### src/rtl/mips_pkg.sv
// Shared MIPS datapath definitions: address width, instruction size, reset vector
// and the next-PC source encoding.
package mips_pkg;

  localparam int unsigned ADDR_W      = 32;
  localparam int unsigned INSTR_BYTES = 4;
  localparam logic [31:0] RESET_VECTOR = 32'h0000_0000;

  // Next-PC source, listed from lowest to highest priority
  typedef enum logic [1:0] {
    PC_SEQ    = 2'd0,
    PC_BRANCH = 2'd1,
    PC_JUMP   = 2'd2,
    PC_LOAD   = 2'd3
  } pc_src_t;

endpackage

### src/rtl/program_counter_if.sv
// Control/address bundle between fetch control (master) and the program counter (slave).
interface program_counter_if #(
  parameter int unsigned WIDTH = mips_pkg::ADDR_W
);

  logic             PCWrite;
  logic [WIDTH-1:0] PCWriteValue;
  logic             load;
  logic             jump;
  logic [WIDTH-1:0] jumpAddress;
  logic             branch;
  logic [WIDTH-1:0] branchAddress;
  logic [WIDTH-1:0] pc;
  logic [WIDTH-1:0] pc_plus4;

  modport master (
    output PCWrite, PCWriteValue, load, jump, jumpAddress, branch, branchAddress,
    input  pc, pc_plus4
  );

  modport slave (
    input  PCWrite, PCWriteValue, load, jump, jumpAddress, branch, branchAddress,
    output pc, pc_plus4
  );

endinterface

### src/rtl/pc_adder.sv
// Combinational modulo-2^WIDTH adder; used for PC+4 and for branch-target arithmetic.
module pc_adder #(
  parameter int unsigned WIDTH = mips_pkg::ADDR_W
) (
  input  logic [WIDTH-1:0] operandA,
  input  logic [WIDTH-1:0] operandB,
  output logic [WIDTH-1:0] sum
);

  // Carry out is intentionally discarded: wraps modulo 2^WIDTH
  assign sum = operandA + operandB;

endmodule

### src/rtl/program_counter.sv
// Fetch program counter: priority next-address select (load > jump > branch > PC+4),
// word-alignment masking, and the stallable pc register.
module program_counter #(
  parameter int unsigned     WIDTH        = mips_pkg::ADDR_W,
  parameter logic [WIDTH-1:0] RESET_VECTOR = WIDTH'(mips_pkg::RESET_VECTOR)
) (
  input  logic            clk,
  input  logic            rst,
  program_counter_if.slave bus
);

  import mips_pkg::*;

  localparam logic [WIDTH-1:0] ALIGN_MASK = ~WIDTH'(INSTR_BYTES - 1);
  localparam logic [WIDTH-1:0] RESET_PC   = RESET_VECTOR & ALIGN_MASK;

  pc_src_t          src_c;
  logic [WIDTH-1:0] next_c;
  logic [WIDTH-1:0] pc_plus4_c;
  logic [WIDTH-1:0] pc_d;
  logic [WIDTH-1:0] pc_q;

  pc_adder #(.WIDTH(WIDTH)) u_pc_adder (
    .operandA (pc_q),
    .operandB (WIDTH'(INSTR_BYTES)),
    .sum      (pc_plus4_c)
  );

  // Fixed-priority source select
  always_comb begin
    src_c = PC_SEQ;
    if (bus.load) begin
      src_c = PC_LOAD;
    end else if (bus.jump) begin
      src_c = PC_JUMP;
    end else if (bus.branch) begin
      src_c = PC_BRANCH;
    end
  end

  always_comb begin
    next_c = pc_plus4_c;
    case (src_c)
      PC_LOAD:   next_c = bus.PCWriteValue;
      PC_JUMP:   next_c = bus.jumpAddress;
      PC_BRANCH: next_c = bus.branchAddress;
      default:   next_c = pc_plus4_c;
    endcase
    // Stall overrides every source, including load
    pc_d = bus.PCWrite ? (next_c & ALIGN_MASK) : pc_q;
  end

  always_ff @(posedge clk or negedge rst) begin
    if (!rst) begin
      pc_q <= RESET_PC;
    end else begin
      pc_q <= pc_d;
    end
  end

  assign bus.pc       = pc_q;
  assign bus.pc_plus4 = pc_plus4_c;

endmodule

### src/flat_wrapper.sv
// flat-port wrapper written by rule: the top's interface ports become plain ports
module program_counter_flat import mips_pkg::*;
#(
  parameter int unsigned     WIDTH        = mips_pkg::ADDR_W,
  parameter logic [WIDTH-1:0] RESET_VECTOR = WIDTH'(mips_pkg::RESET_VECTOR)
)
  (clk, rst, bus_PCWrite, bus_PCWriteValue, bus_load, bus_jump, bus_jumpAddress, bus_branch, bus_branchAddress, bus_pc, bus_pc_plus4);
  program_counter_if #(.WIDTH(WIDTH)) bus_i ();
  input  logic clk;
  input  logic rst;
  input wire logic [$bits(bus_i.PCWrite)-1:0] bus_PCWrite;
  input wire logic [$bits(bus_i.PCWriteValue)-1:0] bus_PCWriteValue;
  input wire logic [$bits(bus_i.load)-1:0] bus_load;
  input wire logic [$bits(bus_i.jump)-1:0] bus_jump;
  input wire logic [$bits(bus_i.jumpAddress)-1:0] bus_jumpAddress;
  input wire logic [$bits(bus_i.branch)-1:0] bus_branch;
  input wire logic [$bits(bus_i.branchAddress)-1:0] bus_branchAddress;
  output wire logic [$bits(bus_i.pc)-1:0] bus_pc;
  output wire logic [$bits(bus_i.pc_plus4)-1:0] bus_pc_plus4;
  assign bus_i.PCWrite = bus_PCWrite;
  assign bus_i.PCWriteValue = bus_PCWriteValue;
  assign bus_i.load = bus_load;
  assign bus_i.jump = bus_jump;
  assign bus_i.jumpAddress = bus_jumpAddress;
  assign bus_i.branch = bus_branch;
  assign bus_i.branchAddress = bus_branchAddress;
  assign bus_pc = bus_i.pc;
  assign bus_pc_plus4 = bus_i.pc_plus4;
  program_counter #(.WIDTH(WIDTH), .RESET_VECTOR(RESET_VECTOR)) u_core (.clk(clk), .rst(rst), .bus(bus_i));
endmodule
### config.mk
export PLATFORM = ihp-sg13g2
export DESIGN_NAME = program_counter_flat
export DESIGN_NICKNAME = d
export VERILOG_FILES = /design/src/rtl/mips_pkg.sv /design/src/rtl/program_counter_if.sv /design/src/rtl/pc_adder.sv /design/src/rtl/program_counter.sv /design/src/flat_wrapper.sv
export SDC_FILE = /design/constraint.sdc
export NUM_CORES = 1
export LEC_CHECK = 0
export ABC_CLOCK_PERIOD_IN_PS = 1600
export BUFFER_PORTS_ARGS = -buffer_cell sg13g2_buf_2
export CAP_MARGIN = 20
export CORE_MARGIN = 25
export CORE_UTILIZATION = 40
export DETAILED_ROUTE_END_ITERATION = 12
export PLACE_DENSITY = 0.69
export SLEW_MARGIN = 10
export SYNTH_ARGS = -nofsm -noshare
export SYNTH_HDL_FRONTEND = slang
export SYNTH_SLANG_ARGS = --single-unit
export TNS_END_PERCENT = 50
### constraint.sdc
create_clock -name clk -period 1.6 [get_ports clk]
set_clock_uncertainty 0.05 [all_clocks]
set_input_delay 0.16 -clock clk [delete_from_list [all_inputs] [get_ports clk]]
set_output_delay 0.16 -clock clk [all_outputs]
set_load 0.01 [all_outputs]
[After elaboration in Yosys (flattened, before gate mapping)]
Index checks and enable logic that the tools add are counted.
Operators by class
  equal/unequal tests: 3
  muxes and demuxes: 4
  add/subtract/negate cells: 1
Operators with widths (count)
  $pmux W32 S3: 1
  $add A32 B3 Y32 const B: 1
  $eq A2 B2 Y1 const B: 2
  $mux W2: 2
  $eq A2 B1 Y1 const B: 1
  $mux W1: 1
Word-level totals
  bits of input ports: 102
  output and inout bits: 64
  logic and storage cells: 9
  register bits after elaboration: 30

[Depth between registers and ports, before layout]
Gate-level depths: netlist of the first run.
  word-level depth: 5
  gate-level depth with buffers: 8
  depth with buffers taken out: 5

[Modules after synthesis]
Synthesis of the first run repeated with hierarchy kept, for this count alone.
Second synthesis, totals
  cells, all modules: 449
  area total of the unflattened synthesis: 5803.7 µm²
By module, submodules not included
  program_counter: instances 1, cells an instance 211, area an instance 3363.4 µm², sequential area each 1469.7 µm²
  pc_adder: instances 1, cells an instance 238, area an instance 2440.2 µm², sequential area each 0.0 µm²

[Worst setup path after synthesis of the first run]
OpenSTA, ideal clock, no wires.
  path type: register to register
  from: register u_core.pc_q[5], in the netlist u_core.bus.pc[5]
  to: register u_core.pc_q[16], in the netlist u_core.bus.pc[16]
  path buffers: 2
  stages on the path, launching flop included: 8
  data required time: 1.430 ns
  period minus slack after synthesis: 1.428 ns
  setup time: 0.120 ns
  arrival: 1.259 ns
  setup slack: 0.172 ns
  cells stage by stage: dfrbpq_1 -> buf_8 -> nand4_1 -> buf_4 -> nor4_2 -> nand4_1 -> or4_1 -> nand3_1
Between the ends
  word-level cells in the longest chain between the ends: 2
RTL lines
  start, declared: line program_counter.sv:21  | logic [WIDTH-1:0] pc_q;
  start signal, assigned: line program_counter.sv:57  | pc_q <= pc_d;
  $add A32 B3 Y32: line pc_adder.sv:11  | assign sum = operandA + operandB;
  $pmux W32 S3: line program_counter.sv:43  | case (src_c)
Every way passes these cells.
A chain may end at the register's enable or synchronous reset.

[Final worst setup path of the first run]
  from: register u_core.pc_q[5], in the netlist u_core.bus.pc[5]
  to: output port bus_pc_plus4[16]
Between the ends
  word-level cells in the longest chain between the ends: 1
RTL lines
  $add A32 B3 Y32: line pc_adder.sv:11
  end, declared: line flat_wrapper.sv:19  | output wire logic [$bits(bus_i.pc_plus4)-1:0] bus_pc_plus4;
Every way passes these cells.

==> results of run 1 <==
worst max-delay path, stage by stage (launching register included):
cell      delay (ns)
dfrbpq_2        0.21
nand4_1         0.14
buf_2           0.14
nor4_2          0.14
buf_2           0.13
nand4_1         0.18
xnor2_1         0.14
buf_2           0.10
per-layer routing:
layer   GRT usage, %  share of wire, %  vias up
Metal5             0                 0        -
Metal1             -                 -     1907
Metal2          21.0                48     1703
Metal4        0.0342               3.5        0
Metal3          15.1                49      121
kinds of logic after synthesis:
group,Yosys count,share of synthesized area (%)
and+or+nand+nor,177,32.7
AOI/OAI and AO/OA,95,18.7
buffers and inverters,69,10.8
DFF,30,28.5
xor gates and xnor gates,29,8.16
muxes,3,1.06
other,1,0.141
where the power goes:
group	total (mW)	switching (mW)	internal, mW
logic	0.732	0.401	0.331
registers	1.22	0.0811	1.13
clock network	0.403	0.193	0.209
layout by cell type (no fill, tap or decap), types with 3 or more instances in the layout:
cell	n
nor2_1	23
a21oi_1	36
nor2b_1	4
nor3_1	14
a221oi_1	10
buf_2	168
and3_1	5
nand4_1	16
and4_1	3
xnor2_1	25
buf_4	11
o21ai_1	25
dfrbpq_1	23
dfrbpq_2	7
tielo	4
buf_8	3
mux2_1	3
nand3b_1	6
nand3_1	45
nand2_1	27
buf_1	78
nor4_1	7
or4_1	5
nor4_2	8
a22oi_1	22
inv_1	25
xor2_1	4
repair_timing:
action | in CTS | in global routing
hold buffers | 0 | 0
endpoints found under the setup margin | 20 | 21
resized for setup | 6 | 23
pin swaps | 13 | 8
setup buffers | 18 | 16
endpoints found under the hold margin | 0 | 0
worst max path at each step:
stage / slack (ns) / cells after the start / to / startpoint
6_report: -0.01 / 7 / bus_pc_plus4[16] / u_core.bus.pc[5]
2_1_floorplan: 0.17 / 7 / u_core.bus.pc[16] / u_core.bus.pc[5]
3_3_place_gp: 0.08 / 5 / bus_pc_plus4[27] / u_core.bus.pc[11]
4_1_cts: -0.02 / 8 / bus_pc_plus4[26] / u_core.bus.pc[9]
5_1_grt: -0.12 / 8 / bus_pc_plus4[26] / u_core.bus.pc[10]
3_5_place_dp: 0.05 / 5 / bus_pc_plus4[26] / u_core.bus.pc[10]
area by class of cell:
cell class | instances | area (um2)
multi-input combinational | 304 | 3210
tie | 4 | 29.0
sequential | 30 | 1480
clock inverter | 2 | 10.9
clock buffer | 9 | 131
timing repair buffer | 251 | 2190
fill | 736 | 5190
inverter | 23 | 125
==> impl_metrics.csv, run 1 <==
group,metric,value,unit
critical_path,timing.rr.start,"u_core.bus.pc[5]",
floorplan,die_w,164,um
final_layout,nets,725,
timing,finalSetupViolCount,3,
timing,hold_violations,0,
clock_tree,numClockSinks,30,
critical_path,crit_path_max_fanout,5,
synth,syn-cell-area,5160,um2
timing,drv_slew,0,
synth,yosys_most_used_dff,"dfrbpq_1",
detailed_routing,wl_metal4,635,um
detailed_routing,wirelength,18.2,mm
critical_path,endpoint_kind,"output port",
clock_tree,root_buffer,"buf_4",
final_layout,final_core_util,58.0,%
final_layout,final_cells,623,
timing,slew_headroom,88.1,%
timing,rsz0062_at_grt,"true",
detailed_routing,vias,3731,
synth,synth.most_common_cell,"nand3_1",
clock_tree,htreeDepth,3,
placed_design,hpwl,14.9,mm
synth,yosysUniqueCellTypes,31,
floorplan,ios,166,
run,maxCapViolCount,0,
status,failed_checks,"setup timing",
floorplan,nWellTaps,0,
clock_tree,cts_tree,"built",
placed_design,dp_cells,578,
critical_path,r2r_cells,9,
critical_path,cp-start-kind,"flip-flop",
synth,ys_seq_area_share,28.5,%
detailed_routing,detail_route.first_pass.iterations,4,
synth,synth.area.top_cells,"dfrbpq_1 28%, nand3_1 7.9%, xnor2_1 7.0%",
grt,grt_pass1_vias,3699,
grt,overflow,0,
critical_path,critPathArrivalTime,1.40,ns
detailed_routing,postRouteAntennaNets,0,
final_layout,final_area,7170,um2
final_layout,largest_reg_flops,30,
clock_tree,clock_tree.buffer_depth,2,
timing,fin_hold_ws,0.118,ns
grt,track_usage,8.88,%
power,total_power,2.35,mW
final_layout,drive_gt1_share,32.6,%
detailed_routing,wl_per_cell,29.2,um
synth,ys_seq_elements,30,
timing,finalCritPeriodShare,101,%
detailed_routing,wl_metal3,8.88,mm
clock_tree,clock_latency,0.22,ns
detailed_routing,vias_per_cell,5.99,
grt,grt_pass1_wl,26.1,mm
final_layout,diodes,0,
placed_design,place_ws,0.0517,ns
floorplan,die_area,26800,um2
critical_path,critical_path_class,"reg -> out",
detailed_routing,drc,0,
synth,syn_inst,404,
status,outcome,"finished with violations",
synth,syn_avg_cell_area,12.8,um2
timing,fmax,0.621,GHz
floorplan,initial_core_util,41.7,%
timing,layout_setup_ws,-0.0105,ns
critical_path,r2r_setup_slack,0.07,ns
timing,setup-tns-final,-0.0183,ns
placed_design,place.gp.congestion,0.608,
power,powerDensity,328,nW/um2
hold_path,hold_path.class,"in -> async",
power,vdd_drop_max,5.69,mV
final_layout,area_delta_synth_final,39.0,%
timing,period_needed,1.61,ns
synth,ys_top_cells_by_count,"45 x nand3_1, 38 x buf_1, 36 x a21oi_1",
floorplan,placementRows,29,
critical_path,required,1.39,ns
clock_tree,numCtsBuffers,9,
synth,yosys.area.top_type,"dfrbpq_1",
floorplan,fp.dieH,164,um
grt,grt_max_degree,9,
placed_design,portBuffers,155,
clock_tree,clkTransAtPathRegs,0.04,ns
detailed_routing,first_iter_violations,313,
synth,yosys_warnings,1,
floorplan,core_area,12400,um2
grt,antenna_found_initial,0,
placed_design,placed_cell_area,6610,um2
timing,worst_pin_slew,0.299,ns
detailed_routing,drt-metal2-wl,8.70,mm
timing,drv_fanout,0,
synth,yosysTopAreaCellShare,28.5,%
power,p_leak,358,nW
critical_path,r2r-end,"u_core.bus.pc[16]",
(Power assumes the default switching activity.)
==> run 2: changes to the inputs <==
- ABC_AREA: not set -> 1
- PLACE_DENSITY: 0.69 -> 0.74
- SKIP_CTS_REPAIR_TIMING: not set -> 1
==> impl_metrics.csv, run 2 <==
group,metric,value,unit
run,maxCapViolCount,0,
floorplan,nWellTaps,0,
timing,hold_violations,0,
power,powerDensity,360,nW/um2
final_layout,final_cell_mix,"163 x buf_2, 75 x buf_1, 37 x inv_1",
grt,grt_util_metal3,14.9,%
critical_path,critPathTopFamily,"simple AND/OR/NAND/NOR gates",
synth,syn_avg_cell_area,14.0,um2
hold_path,hold_path.class,"in -> reg",
synth,yosys_most_used_dff,"dfrbpq_1",
clock_tree,root_buffer,"buf_4",
clock_tree,numClockSinks,30,
synth,yosysUniqueCellTypes,23,
final_layout,final_common_cell,"buf_2",
floorplan,initial_core_util,42.4,%
power,p_int,1.62,mW
detailed_routing,wirelength,14.8,mm
floorplan,die_w,150,um
critical_path,r2r_setup_slack,-0.31,ns
hold_path,hold-path-cell-count,2,
power,p_leak,237,nW
critical_path,critical_path_class,"reg -> out",
grt,track_usage,8.62,%
synth,yosys_warnings,1,
floorplan,placementRows,25,
status,failed_checks,"setup timing",
critical_path,critPathArrivalTime,1.94,ns
power,pwr-share-seq,52.3,%
power,power.switching,557,uW
clock_tree,numCtsBuffers,9,
synth,syn_inst,284,
clock_tree,clock_latency,0.22,ns
grt,overflow,0,
status,outcome,"finished with violations",
detailed_routing,drc,0,
placed_design,portBuffers,155,
timing,drv_slew,0,
power,power_frac_comb,27.6,%
grt,busiest_layer,"Metal2",
final_layout,largest_reg_flops,30,
critical_path,cp-startpoint,"u_core.bus.pc[4]",
hold_path,holdCritStartpoint,"bus_PCWrite",
critical_path,endpoint_kind,"output port",
hold_path,hold_path_end,"u_core.bus.pc[5]",
critical_path,cpMaxStageDelayCell,"dfrbpq_2",
power,switching_share,25.6,%
timing,finalSetupViolCount,30,
grt,antenna_found_initial,0,
floorplan,die_area,22400,um2
timing,layout_setup_ws,-0.555,ns
grt,grtUsagemetal2,20.2,%
critical_path,timing.rr.start,"u_core.bus.pc[4]",
final_layout,final_core_util,64.8,%
placed_design,place.gp.congestion,0.618,
synth,ys_top_cells_by_count,"35 x inv_1, 35 x nand2_1, 30 x a221oi_1, 30 x dfrbpq_1, 28 x a21o_1",
timing,worst_pin_slew,0.307,ns
critical_path,r2r_cells,14,
detailed_routing,vias,2891,
power,total_power,2.18,mW
final_layout,diodes,0,
final_layout,area_delta_synth_final,52.7,%
detailed_routing,postRouteAntennaNets,0,
detailed_routing,first_iter_violations,243,
critical_path,crit_chain,"nand3_1, nor3_2, nand4_1, nor3_2, nand4_1, nor3_2, nand4_1, nor3_2, buf_2, nand3_1, buf_1, and2_1, buf_2",
timing,rsz0062_at_grt,"true",
critical_path,crit_path_max_fanout,4,
clock_tree,clock_tree.buffer_depth,2,
clock_tree,clkTransAtPathRegs,0.04,ns
power,clock_power_share,20.1,%
detailed_routing,wl_per_cell,28.7,um
power,vdd_drop_max,4.63,mV
timing,period_needed,2.15,ns
synth,ys_seq_area_share,37.1,%
critical_path,slowest_delay,0.19,ns
detailed_routing,detail_route.first_pass.iterations,4,
detailed_routing,vias_per_cell,5.60,
synth,yosysTopAreaCellShare,37.1,%
clock_tree,htreeDepth,3,
timing,finalCritPeriodShare,135,%
synth,syn-cell-area,3960,um2
floorplan,core_area,9340,um2
critical_path,r2r-end,"u_core.bus.pc[28]",
grt,grt_max_degree,9,
critical_path,crit_path_frequent_cell,"nor3_2",
placed_design,hpwl,12.9,mm
critical_path,crit_buf_inv,3,
final_layout,drive_gt1_share,36.6,%
timing,slew_headroom,87.7,%
critical_path,cp-start-kind,"flip-flop",
synth,yosys.area.top_type,"dfrbpq_1",
synth,synth.area.top_cells,"dfrbpq_1 37%, a221oi_1 11%, a21o_1 9.0%",
floorplan,ios,166,
floorplan,fp.dieH,150,um
grt,grt_pass1_vias,2908,
placed_design,place_ws,-0.363,ns
grt,use_metal4,0,%
critical_path,required,1.39,ns
grt,grt_pass1_wl,20.8,mm
clock_tree,cts_tree,"built",
final_layout,fillers,520,
synth,ys_seq_elements,30,
timing,fmax,0.464,GHz
final_layout,nets,613,
timing,drv_fanout,0,
[run 2: cell types whose count changed after synthesis, sizes merged, moves of 15 or more]
cell    delta
nand3     -36
a21oi     -27
a21o      +26
buf       -25
o21ai     -24
a221oi    +20
nor4      -15
[run 2: layer usage]
| layer | wire, um | share of wire (%) | up-vias |
|---|---|---|---|
| Metal1 | - | - | 1502 |
| Metal2 | 6910 | 47 | 1323 |
| Metal3 | 7350 | 50 | 66 |
| Metal4 | 561 | 3.8 | 0 |
| Metal5 | 0 | 0 | - |
[run 2: cells by family after synthesis]
kind of cell / share of synthesized area (%)
AND/OR/NAND/NOR: 18.1
other: 0.183
flip-flops: 37.1
XOR/XNOR: 6.23
buffers and inverters: 8.70
AO/OA/AOI/OAI: 29.7
[run 2: layout make-up]
| cell class | instances | area (um2) | share of cell area, % |
|---|---|---|---|
| Sequential cell | 30 | 1480 | 24.4 |
| Clock inverter | 2 | 10.9 | 0.180 |
| Tie cell | 4 | 29.0 | 0.480 |
| Timing Repair Buffer | 234 | 2010 | 33.2 |
| Multi-Input combinational cell | 197 | 2170 | 35.9 |
| Clock buffer | 14 | 167 | 2.76 |
| Inverter | 35 | 191 | 3.15 |
[run 2: per-stage QoR]
stage / cells / hold slack, ns / instance area (um2) / TNS (ns)
6_report: 516 / 0.104 / 6050 / -8.64
3_3_place_gp: 485 / 0.254 / 5710 / -3.65
4_1_cts: 501 / 0.0986 / 5890 / -8.47
3_5_place_dp: 485 / 0.253 / 5710 / -4.77
5_1_grt: 516 / 0.0895 / 6050 / -14.30
2_1_floorplan: 287 / 0.186 / 3990 / -9.05
[run 2: power groups by stage]
stage | registers [mW] | logic, mW | clock network [mW]
2_1_floorplan | 1.17 | 0.230 | 0
3_3_place_gp | 1.14 | 0.581 | 0
3_5_place_dp | 1.15 | 0.594 | 0
4_1_cts | 1.14 | 0.596 | 0.441
5_1_grt | 1.15 | 0.660 | 0.476
6_report | 1.14 | 0.601 | 0.437
[run 2: how the worst max path moves through the flow]
stage,end,cells after the start
floorplan,bus_pc_plus4[31],11
global placement,bus_pc_plus4[29],12
detailed placement,bus_pc_plus4[29],12
CTS,bus_pc_plus4[29],12
global route,bus_pc_plus4[28],13
finish,bus_pc_plus4[28],13
==> run 3: changes to the inputs <==
- RECOVER_POWER: not set -> 50
- SKIP_LAST_GASP: not set -> 1
==> impl_metrics.csv, run 3 (synthesized netlist as in run 2, its figures left out) <==
group,metric,value,unit
clock_tree,htreeDepth,3,
power,powerDensity,360,nW/um2
grt,grt_max_degree,9,
critical_path,cp-startpoint,"u_core.bus.pc[4]",
detailed_routing,vias_per_cell,5.64,
grt,grt_pass1_wl,20.8,mm
final_layout,drive_gt1_share,33.7,%
critical_path,critical_path_class,"reg -> out",
placed_design,place.gp.congestion,0.618,
floorplan,fp.dieH,150,um
final_layout,nets,613,
clock_tree,cts_tree,"built",
timing,fmax,0.465,GHz
clock_tree,root_buffer,"buf_4",
power,vdd_drop_max,4.64,mV
detailed_routing,wirelength,14.8,mm
critical_path,critPathArrivalTime,1.94,ns
critical_path,slowest_delay,0.19,ns
timing,fin_hold_ws,0.101,ns
clock_tree,clock_latency,0.22,ns
floorplan,nWellTaps,0,
final_layout,fillers,527,
hold_path,holdCritStartpoint,"bus_PCWrite",
critical_path,endpoint_kind,"output port",
final_layout,final_common_cell,"buf_2",
clock_tree,numCtsBuffers,9,
final_layout,final_cell_mix,"150 x buf_2, 88 x buf_1, 37 x inv_1",
grt,overflow,0,
status,failed_checks,"setup timing",
timing,period_needed,2.15,ns
detailed_routing,vias,2911,
critical_path,cpMaxStageDelayCell,"dfrbpq_2",
timing,finalSetupViolCount,30,
detailed_routing,first_iter_violations,219,
floorplan,initial_core_util,42.4,%
critical_path,timing.rr.start,"u_core.bus.pc[4]",
status,outcome,"finished with violations",
critical_path,crit_path_max_fanout,4,
critical_path,cp-start-kind,"flip-flop",
critical_path,crit_chain,"nand3_1, nor3_2, nand4_1, nor3_2, nand4_1, nor3_2, nand4_1, nor3_2, buf_2, nand3_1, buf_1, and2_1, buf_2",
final_layout,diodes,0,
floorplan,die_w,150,um
final_layout,final_area,6020,um2
floorplan,placementRows,25,
detailed_routing,drc,0,
timing,finalCritPeriodShare,134,%
final_layout,area_delta_synth_final,52.0,%
clock_tree,numClockSinks,30,
timing,rsz0062_at_grt,"true",
clock_tree,clkTransAtPathRegs,0.04,ns
floorplan,ios,166,
floorplan,die_area,22400,um2
detailed_routing,detail_route.first_pass.iterations,4,
grt,antenna_found_initial,0,
floorplan,core_area,9340,um2
final_layout,largest_reg_flops,30,
detailed_routing,postRouteAntennaNets,0,
clock_tree,clock_tree.buffer_depth,2,
timing,slew_headroom,88.9,%
placed_design,portBuffers,155,
critical_path,required,1.39,ns
timing,drv_slew,0,
grt,track_usage,8.62,%
timing,hold_violations,0,
timing,drv_fanout,0,
timing,worst_pin_slew,0.278,ns
power,total_power,2.17,mW
grt,grt_pass1_vias,2908,
hold_path,hold_path.class,"in -> reg",
placed_design,placed_cell_area,5710,um2
placed_design,hpwl,12.9,mm
timing,layout_setup_ws,-0.551,ns
critical_path,crit_path_frequent_cell,"nor3_2",
timing,setup-tns-final,-8.80,ns
detailed_routing,wl_per_cell,28.7,um
power,p_leak,237,nW
run,maxCapViolCount,0,
run 3: cell types whose count changed in the layout (fill, tap and decap cells not counted):
cell     before  now
buf_1        75   88
buf_2       163  150
nand2_1      32   33
nor2_2        5    4
nor2_1       14   15
nand2_2       3    2
run 3: critical path: cells and delay by family, from the launching register on:
| kind | cells | cell delay, ns |
|---|---|---|
| simple gates | 10 | 1.23 |
| flops | 1 | 0.19 |
| buf+inv | 3 | 0.30 |
run 3: final cells by class:
class                   count  area, um2  share of cell area [%]
clock buffers              14        167                    2.77
clock inverters             2       10.9                   0.181
inverters                  35        191                    3.16
multi-input cells         197       2160                    35.9
flip-flops and latches     30       1480                    24.5
tie cells                   4       29.0                   0.482
repair buffers            234       1990                    33.0
run 3: power by group:
part | switching (mW) | internal (mW)
Sequential | 0.0415 | 1.10
Clock | 0.192 | 0.244
Combinational | 0.320 | 0.271
Total | 0.554 | 1.61
run 3: final timing paths:
kind                                     end  slack [ns]  cells after the start
max                         bus_pc_plus4[28]       -0.55                     13
min                         u_core.bus.pc[5]        0.10                      2
max reg2reg                u_core.bus.pc[31]       -0.31                     14
min reg2reg                u_core.bus.pc[15]        0.27                      2
max in group asynchronous  u_core.bus.pc[18]        0.88                      3
min in group asynchronous  u_core.bus.pc[30]        0.17                      1
run 3: through the flow:
step | std cells | setup WS [ns] | utilization [%]
2_1_floorplan | 287 | -0.592 | -
3_3_place_gp | 485 | -0.319 | 61.1
3_5_place_dp | 485 | -0.363 | 61.1
4_1_cts | 501 | -0.601 | 63.0
5_1_grt | 516 | -0.757 | 64.4
6_report | 516 | -0.551 | 64.4
run 3: routing by layer:
metal   vias to the layer above  wire [um]  track usage, %
Metal1                     1502          -               -
Metal2                     1320       6750            20.2
Metal3                       89       7350            14.9
Metal4                        0        693               0
Metal5                        -          0               0
